**config.mk**
```make
export PLATFORM = asap7
export DESIGN_NAME = uart_tx
export DESIGN_NICKNAME = d
export VERILOG_FILES = /design/src/rtl/uart_tx.sv
export SDC_FILE = /design/constraint.sdc
export NUM_CORES = 1
export LEC_CHECK = 0
export ABC_CLOCK_PERIOD_IN_PS = 436
export BUFFER_PORTS_ARGS = -buffer_cell BUFx2_ASAP7_75t_R
export CORE_ASPECT_RATIO = 0.8
export CORE_MARGIN = 1
export CORE_UTILIZATION = 44
export CORNER = TC
export DETAILED_ROUTE_END_ITERATION = 10
export PLACE_DENSITY_LB_ADDON = 0.12
export REMOVE_ABC_BUFFERS = 1
export SLEW_MARGIN = 10
export SYNTH_ARGS = -nofsm -noshare
export SYNTH_HDL_FRONTEND = slang
export SYNTH_SLANG_ARGS = --single-unit
```
**constraint.sdc**
```tcl
# times in ps, capacitances in fF
create_clock -name clk -period 436 [get_ports clk]
set_input_delay 0 -clock clk [delete_from_list [all_inputs] [get_ports clk]]
set_output_delay 0 -clock clk [all_outputs]
set_load 1 [all_outputs]
```
**src/rtl/uart_tx.sv**
```systemverilog
// uart_tx -- serial UART transmitter.
//
// Accepts a parallel word over a valid/ready handshake and serialises it onto
// tx as: start bit (0), data bits LSB first, optional parity bit, then one or
// two stop bits (1). Bit timing and parameters match uart_rx.
//
// Optional feature macro: UART_TX_PARITY_EN
//   defined   -> a parity bit follows the data bits (even, or odd when
//                PARITY_ODD=1), computed from the word at the accept edge.
//   undefined -> no parity state or register; STOP follows DATA directly.
//
// Parameters:
//   CLOCKS_PER_PULSE  clock cycles per bit period (>= 2)
//   BITS_PER_WORD     data bits per frame (>= 1)
//   STOP_BITS         1 or 2
//   PARITY_ODD        0 = even parity, 1 = odd parity (parity builds only)
//
// Ports:
//   clk      in   single clock, rising edge
//   rstn     in   asynchronous active-low reset
//   s_valid  in   upstream word available
//   s_ready  out  transmitter can accept a word (state == IDLE)
//   s_data   in   word to send
//   tx       out  serial line, idles at 1 (registered)
//   busy     out  frame in progress (registered)

module uart_tx #(
   parameter int CLOCKS_PER_PULSE = 5208,
   parameter int BITS_PER_WORD    = 8,
   parameter int STOP_BITS        = 1,
   parameter int PARITY_ODD       = 0
) (
   input  logic                     clk,
   input  logic                     rstn,
   input  logic                     s_valid,
   output logic                     s_ready,
   input  logic [BITS_PER_WORD-1:0] s_data,
   output logic                     tx,
   output logic                     busy
);

   localparam int CW = $clog2(CLOCKS_PER_PULSE);
   localparam int BW = $clog2(BITS_PER_WORD) + 1;

   localparam logic [CW-1:0] CLK_LAST  = CW'(CLOCKS_PER_PULSE - 1);
   localparam logic [BW-1:0] BIT_LAST  = BW'(BITS_PER_WORD - 1);
   localparam logic [BW-1:0] STOP_LAST = BW'(STOP_BITS - 1);

   // Elaboration-time parameter sanity checks.
   if (CLOCKS_PER_PULSE < 2) begin : g_bad_cpp
      $error("uart_tx: CLOCKS_PER_PULSE must be >= 2");
   end
   if (BITS_PER_WORD < 1) begin : g_bad_bpw
      $error("uart_tx: BITS_PER_WORD must be >= 1");
   end
   if (STOP_BITS != 1 && STOP_BITS != 2) begin : g_bad_stop
      $error("uart_tx: STOP_BITS must be 1 or 2");
   end
   if (PARITY_ODD != 0 && PARITY_ODD != 1) begin : g_bad_par
      $error("uart_tx: PARITY_ODD must be 0 or 1");
   end

`ifdef UART_TX_PARITY_EN
   typedef enum logic [2:0] {
      IDLE   = 3'd0,
      START  = 3'd1,
      DATA   = 3'd2,
      PARITY = 3'd3,
      STOP   = 3'd4
   } state_t;
`else
   typedef enum logic [1:0] {
      IDLE  = 2'd0,
      START = 2'd1,
      DATA  = 2'd2,
      STOP  = 2'd3
   } state_t;
`endif

   state_t                   r_state;
   logic [CW-1:0]            r_clk_cnt;
   logic [BW-1:0]            r_bit_cnt;
   logic [BITS_PER_WORD-1:0] r_shift;
   logic                     r_tx;
   logic                     r_busy;
`ifdef UART_TX_PARITY_EN
   logic                     r_parity;
`endif

   logic [BITS_PER_WORD-1:0] w_shift_next;
   logic                     w_pulse_done;

   // Shifted copy taken as a whole vector so BITS_PER_WORD=1 needs no
   // out-of-range index for "next LSB".
   assign w_shift_next = r_shift >> 1;
   assign w_pulse_done = (r_clk_cnt == CLK_LAST);

   assign s_ready = (r_state == IDLE);
   assign tx      = r_tx;
   assign busy    = r_busy;

   always_ff @(posedge clk or negedge rstn) begin
      if (!rstn) begin
         r_state   <= IDLE;
         r_clk_cnt <= '0;
         r_bit_cnt <= '0;
         r_shift   <= '0;
         r_tx      <= 1'b1;
         r_busy    <= 1'b0;
`ifdef UART_TX_PARITY_EN
         r_parity  <= 1'b0;
`endif
      end else begin
         unique case (r_state)
            IDLE: begin
               r_tx   <= 1'b1;
               r_busy <= 1'b0;
               if (s_valid) begin
                  r_shift   <= s_data;
                  r_tx      <= 1'b0;
                  r_busy    <= 1'b1;
                  r_clk_cnt <= '0;
                  r_state   <= START;
`ifdef UART_TX_PARITY_EN
                  r_parity  <= (^s_data) ^ (PARITY_ODD != 0);
`endif
               end
            end

            START: begin
               if (w_pulse_done) begin
                  r_clk_cnt <= '0;
                  r_bit_cnt <= '0;
                  r_tx      <= r_shift[0];
                  r_state   <= DATA;
               end else begin
                  r_clk_cnt <= r_clk_cnt + 1'b1;
               end
            end

            DATA: begin
               if (w_pulse_done) begin
                  r_clk_cnt <= '0;
                  if (r_bit_cnt == BIT_LAST) begin
                     r_bit_cnt <= '0;
`ifdef UART_TX_PARITY_EN
                     r_tx      <= r_parity;
                     r_state   <= PARITY;
`else
                     r_tx      <= 1'b1;
                     r_state   <= STOP;
`endif
                  end else begin
                     r_shift   <= w_shift_next;
                     r_tx      <= w_shift_next[0];
                     r_bit_cnt <= r_bit_cnt + 1'b1;
                  end
               end else begin
                  r_clk_cnt <= r_clk_cnt + 1'b1;
               end
            end

`ifdef UART_TX_PARITY_EN
            PARITY: begin
               if (w_pulse_done) begin
                  r_clk_cnt <= '0;
                  r_tx      <= 1'b1;
                  r_state   <= STOP;
               end else begin
                  r_clk_cnt <= r_clk_cnt + 1'b1;
               end
            end
`endif

            // Bit counter is reused here to count stop periods.
            STOP: begin
               if (w_pulse_done) begin
                  r_clk_cnt <= '0;
                  if (r_bit_cnt == STOP_LAST) begin
                     r_bit_cnt <= '0;
                     r_busy    <= 1'b0;
                     r_state   <= IDLE;
                  end else begin
                     r_bit_cnt <= r_bit_cnt + 1'b1;
                  end
               end else begin
                  r_clk_cnt <= r_clk_cnt + 1'b1;
               end
            end

            default: begin
               r_state <= IDLE;
               r_tx    <= 1'b1;
               r_busy  <= 1'b0;
            end
         endcase
      end
   end

endmodule
```
==> run metrics, run 1 <==
CP endpoint kind flip-flop; largest net degree at the start of global routing 29; Core ar. 54.9 um^2; Synth Cell Area 25.6 um^2; Critical Path Source r_state[0]; Worst path max stage delay 94 ps; skew final 4.43 ps; clock group share of total power 31.7%; number of global-route vias before repair 1,783; Die X 10.5 um; post-placement cell count 267; Hold Vio Cnt, Final 0; area of the die 93.0 um^2; sequential fraction of design power 46.3%; DP Worst Slack 82.5 ps; NetSw 63.5 uW; critical path required time 471 ps; clock buffer count from CTS 5; hold wc startpoint s_data[4]; gpl congestion 0.558; switching part of the total 31.8%; Root Buffer BUFx2; share of layout cells above drive strength 1 28.0%; total negative slack 0 ps; Reg clk slew, reported paths 29 ps; post-route ant nets 0; Slew HR 61.0%; critical path data arrival time 410 ps; worst-path cell chain NAND2x1 > INVx1 > AO22x1 > NAND2x2 > AO32x1 > BUFx2; status complete, no violations; IO buf count 13; Least-Margin Pin Slew 125 ps; Synth Area per Inst 0.139 um^2; Comb pwr share 22.0%; final period utilization 86.1%; TritonCTS clock tree done; RSZ-0062 raised after global routing no; Starting Density 46.7%; Crit Path Category reg2reg; # setup viols final 0; placed inst area 28.6 um^2; Routed WL per cell 1.72 um; IO Count 14; Ys Warns 1; final WL 506 um; reg2reg start r_state[0]; Syn Inst Count 185; final instance area 31.0 um^2; flops & latches, synth 29; Cell Pwr Density 6450 nW/um^2; DIE HEIGHT 8.83 um; FP Rows 24; ant diodes 0; worst-case clock buffer depth 2; Max Slew Vio Count 0; worst IR drop on VDD 1.49 mV; Hold Path Class in2reg; crit path max fanout 11; DR vias/cell 6.83; Initial DRC Count 51; grt ovf 0; minimum clock period 375 ps; final setup margin 60.7 ps; Post-route DRC 0; Max H-tree Level 2; Clock Sinks 29; Static Leakage 0.0227 uW; worst-skew pair later-pin latency 50 ps; final net count 256; max cap viols 0; CP max stage cell DFFASRHQNx1; 1st-pass router iterations 2; startpoint types flip-flop; first-pass GRT wire length 817 um; highest clock rate 2660 MHz; Final HPWL DP 359 um; Via Count 2,007; post-route insts no fill 294; GRT Util Overall 6.95%; internal power contribution 136 uW; synth unique cells 30; worst hold margin 7.53 ps; sequential fraction of the synthesis area 42.9%; Setup Buffers After CTS 0; synth-to-layout area growth 20.7%
worst max-delay path, delay by kind of cell (launching register included):
family,cells,cell delay (ps)
flops,1,94
compound gates,2,94
simple gates,2,104
buf+inv,2,67
stage by stage:
stage,utilization (%),total power [uW]
2_1_floorplan,-,125
3_3_place_gp,52.1,134
3_5_place_dp,52.1,134
4_1_cts,56.2,200
5_1_grt,56.3,207
6_report,56.3,200
timing repair:
action | in CTS | in global routing
hold endpoints to repair | 40 | 1
gates resized for setup | 0 | 0
hold buffers | 18 | 1
layer usage:
metal	wire (um)	track usage (%)	part of all wire [%]	up-vias
M1	-	-	-	755
M4	54	2.31	11	15
M5	14	2.27	2.8	0
M2	203	16.7	40	1105
M7	0	0	0	-
M3	234	12.7	46	132
M6	0	0	0	0
final timing paths:
path	end	slack (ps)	cells past startpoint
worst max-delay path	r_shift[7]	61	6
worst min-delay path	r_shift[4]	8	5
worst max register to register	r_shift[7]	61	6
worst min register to register	r_shift[0]	57	1
max in group asynchronous	r_clk_cnt[9]	356	6
min in group asynchronous	tx	15	6
cells in the final DEF (no fill, tap or decap), drive strengths merged:
master     synthesis  final
OAI21              6      6
AOI21              1      1
OA21               8      8
NOR2               6      6
AND3               6      6
AND5               2      2
OA211              7      7
AO221              1      1
XNOR2              1      1
AO21              16     16
OR2                1      1
BUF                9     42
AND4               4      4
AOI211             1      1
OR4                4      4
AND2               8      8
AO32               3      3
AO22               1      1
OR5                6      6
AOI22              8      8
TIEHI              1     29
DFFASRHQN         29     29
INV               22     22
NOR3               4      4
OR3               15     15
NAND2             15     15
cells in the mapped netlist:
cell	count	area share, %
OA21x2	8	3.2
AO21x1	16	5.5
OAI21x1	6	2.7
AOI211x1	1	0.68
OR4x1	4	1.6
OR5x1	6	2.7
NAND2x2	1	0.57
AND5x1	2	0.91
DFFASRHQNx1	29	43
AND4x1	4	1.6
TIEHIx1	1	0.17
AND2x2	8	2.7
OR3x2	1	0.40
AOI22x1	8	4.5
BUFx2	7	2.0
NOR2x1	6	2.0
BUFx3	1	0.34
AO221x1	1	0.57
XNOR2x2	1	0.63
NOR3x1	4	2.5
INVx1	22	3.8
AO32x1	3	1.4
OA211x2	7	3.2
AND3x1	6	2.0
OR2x2	1	0.34
AO22x1	1	0.51
AOI21x1	1	0.45
NAND2x1	14	4.8
OR3x1	14	4.8
BUFx6f	1	0.57
power groups by stage:
stage / Sequential, uW / Clock (uW) / Combinational [uW]
finish: 92.4 / 63.4 / 43.9
global route: 93.6 / 67.0 / 46.2
CTS: 92.1 / 64.3 / 43.6
detailed placement: 94.1 / 0 / 40.2
global placement: 93.9 / 0 / 39.9
floorplan: 91.8 / 0 / 33.1
sequential cells by signal (all words and copies together) (netlist names):
register   cells
r_clk_cnt     13
r_bit_cnt      4
r_shift        8
tx             1
busy           1
r_state        2
logic make-up (layout without fill, tap and decap cells):
| family | Yosys count | after routing | share of synthesized area [%] |
|---|---|---|---|
| buf+inv | 31 | 64 | 6.65 |
| simple gates | 71 | 71 | 27.0 |
| other cells | 1 | 29 | 0.171 |
| xor+xnor | 1 | 1 | 0.625 |
| compound gates | 52 | 52 | 22.7 |
| flops | 29 | 29 | 42.9 |
layout make-up:
type | count | area [um^2]
Inverter | 22 | 0.962
Timing Repair Buffer | 34 | 2.51
Fill cell | 300 | 24.0
Clock buffer | 8 | 0.919
Multi-Input combinational cell | 124 | 12.9
Tap cell | 48 | 1.40
Tie cell | 29 | 1.27
Sequential cell | 29 | 11.0
Note: power is estimated with default switching activity, not from simulation.
==> run 2, diff against run 1 <==
ABC_AREA = 1   (was unset)
==> run 2 against run 1 <==
Fmax grew 16%. Sequential share of layout area shrank 5.4 points. Core utilization shrank 2.4 points. Critical endpoint is now r_shift[0]. Highest routed layer unchanged.
==> run metrics, run 2 <==
status complete, no violations; post-synth top area cell DFFASRHQNx1; final WL 538 um; clock buffer count from CTS 5; highest clock rate 3090 MHz; Root Buffer BUFx2; ant diodes 0; DR vias/cell 5.96; max cap viols 0; critical path required time 468 ps; GRT Util Overall 6.83%; Synth Area per Inst 0.128 um^2; worst IR drop on VDD 2.73 mV; minimum clock period 324 ps; most frequent cells in the layout BUFx2, NAND2x1, NOR2x1; Top FF cell, synth DFFASRHQNx1; final instance area 36.5 um^2; synth-to-layout area growth 19.4%; FP Rows 27; cells taking the most area after synthesis DFFASRHQNx1, OAI21x1, NAND2x1, NOR2x1, INVx1; Reg with most FFs r_clk_cnt; Clock Sinks 29; Via Count 2,156; worst reg-to-reg path cell count 8; Pwr Total 388 uW; cts repair resizes 0; Slew HR 60.7%; critical path data arrival time 355 ps; startpoint types flip-flop; final period utilization 74.2%; DP Worst Slack 115 ps; worst-skew pair later-pin latency 51 ps; Max Slew Vio Count 0; Min-Delay Endpoint tx; area of the die 107 um^2; RSZ-0062 raised after global routing no; reg2reg start r_state[0]; hold depth 5; grt ovf 0; Hold Path Class in2reg; IO Count 14; area share of the largest cell type after synthesis 36.0%; share of layout cells above drive strength 1 25.0%; flops & latches, synth 29; biggest regs r_clk_cnt (13), r_shift (8), r_bit_cnt (4); post-route ant nets 0; worst-case clock buffer depth 2; Least-Margin Pin Slew 126 ps; hold wc startpoint s_valid; Static Leakage 0.0243 uW; most common cell after layout, fill and taps aside BUFx2; Ys Warns 1; Reg clk slew, reported paths 31 ps; placed inst area 34.0 um^2; Hold Vio Cnt, Final 0; Async S/R FF share, synth 100%; Max H-tree Level 2; sequential fraction of the synthesis area 36.0%; reg2reg setup slack 112 ps; Syn Inst Count 238; 1st-pass router iterations 2; first-pass GRT wire length 911 um; commonest cells in the netlist NAND2x1, NOR2x1, INVx1, DFFASRHQNx1, OAI21x1; synth unique cells 27; Cell Pwr Density 10,600 nW/um^2; CP endpoint kind flip-flop; max FFs per register 13; crit path max fanout 16; gpl congestion 0.551; total negative slack 0 ps; skew final 4.46 ps; largest net degree at the start of global routing 29; Crit Path Category reg2reg; Final HPWL DP 405 um; Core Util, Final 53.9%; number of global-route vias before repair 2,018; Post-route DRC 0; Starting Density 45.1%; TritonCTS clock tree done; Reg-to-Reg End r_shift[0]; Core ar. 67.7 um^2; Routed WL per cell 1.49 um; final net count 318; DIE HEIGHT 9.45 um; IO buf count 13; Die X 11.3 um; Synth Cell Area 30.6 um^2; # setup viols final 0; Initial DRC Count 61; final setup margin 112 ps
==> run 2: cell types whose count changed in the layout (fill, tap and decap cells not counted), sizes merged, moves of 6 or more <==
cell   delta
NOR2     +30
OAI21    +22
AOI22     -8
INV      +16
AOI21     +9
OR3      -11
NAND2    +20
OR5       -6
OA211     -7
NAND3     +6
==> run 2: report_power, final <==
| part | internal (uW) | switching, uW |
|---|---|---|
| logic | 76.4 | 141 |
| registers | 95.4 | 23.7 |
| clock network | 21.3 | 29.7 |
| total | 193 | 195 |
==> run 2: layout make-up <==
type / count / area [um^2]
fill: 402 / 31.2
multi-input combinational: 168 / 17.4
sequential: 29 / 11.0
timing repair buffer: 38 / 2.77
inverter: 36 / 1.75
tap: 54 / 1.57
tie: 29 / 1.27
clock buffer: 6 / 0.539
clock inverter: 2 / 0.160
==> run 2: worst max-delay path by stage <==
stage,start,end
detailed placement,r_state[0],r_shift[5]
CTS,r_state[0],r_shift[5]
finish,r_state[0],r_shift[0]
global route,r_state[0],r_shift[3]
global placement,r_state[0],r_shift[3]
floorplan,r_state[0],r_shift[0]
==> run 2: per-stage QoR <==
step	hold slack, ps	cells
floorplan	-26.7	262
global placement	26.0	329
detailed placement	26.1	329
CTS	6.15	362
global route	6.98	362
finish	7.87	362
==> run 2: critical path, stage by stage (launching register included) <==
cell and delay (ps):
DFFASRHQNx1 91, INVx4 19, NOR2x2 44, INVx5 22
AOI21x1 30, NOR2x2 36, INVx4 16, NAND2x2 21
OAI21x1 19
==> run 2: timing repair <==
action | 4_1_cts | 5_1_grt
hold endpoints to repair | 41 | 0
setup buffers | 0 | 0
hold buffers | 25 | 0
==> run 2: cell families after synthesis <==
logic type                synth area share (%)
AOI/OAI and AO/OA                         22.4
other                                    0.143
xor gates and xnor gates                  2.10
and+or+nand+nor                           32.5
buffers and inverters                     6.82
DFF                                       36.0
==> run 2: layer usage <==
metal	up-vias	routed length (um)	track usage, %
M1	869	-	-
M2	1189	236	17.2
M3	84	241	12.4
M4	14	45	2.15
M5	0	14	1.72
M6	0	0	0
M7	-	0	0
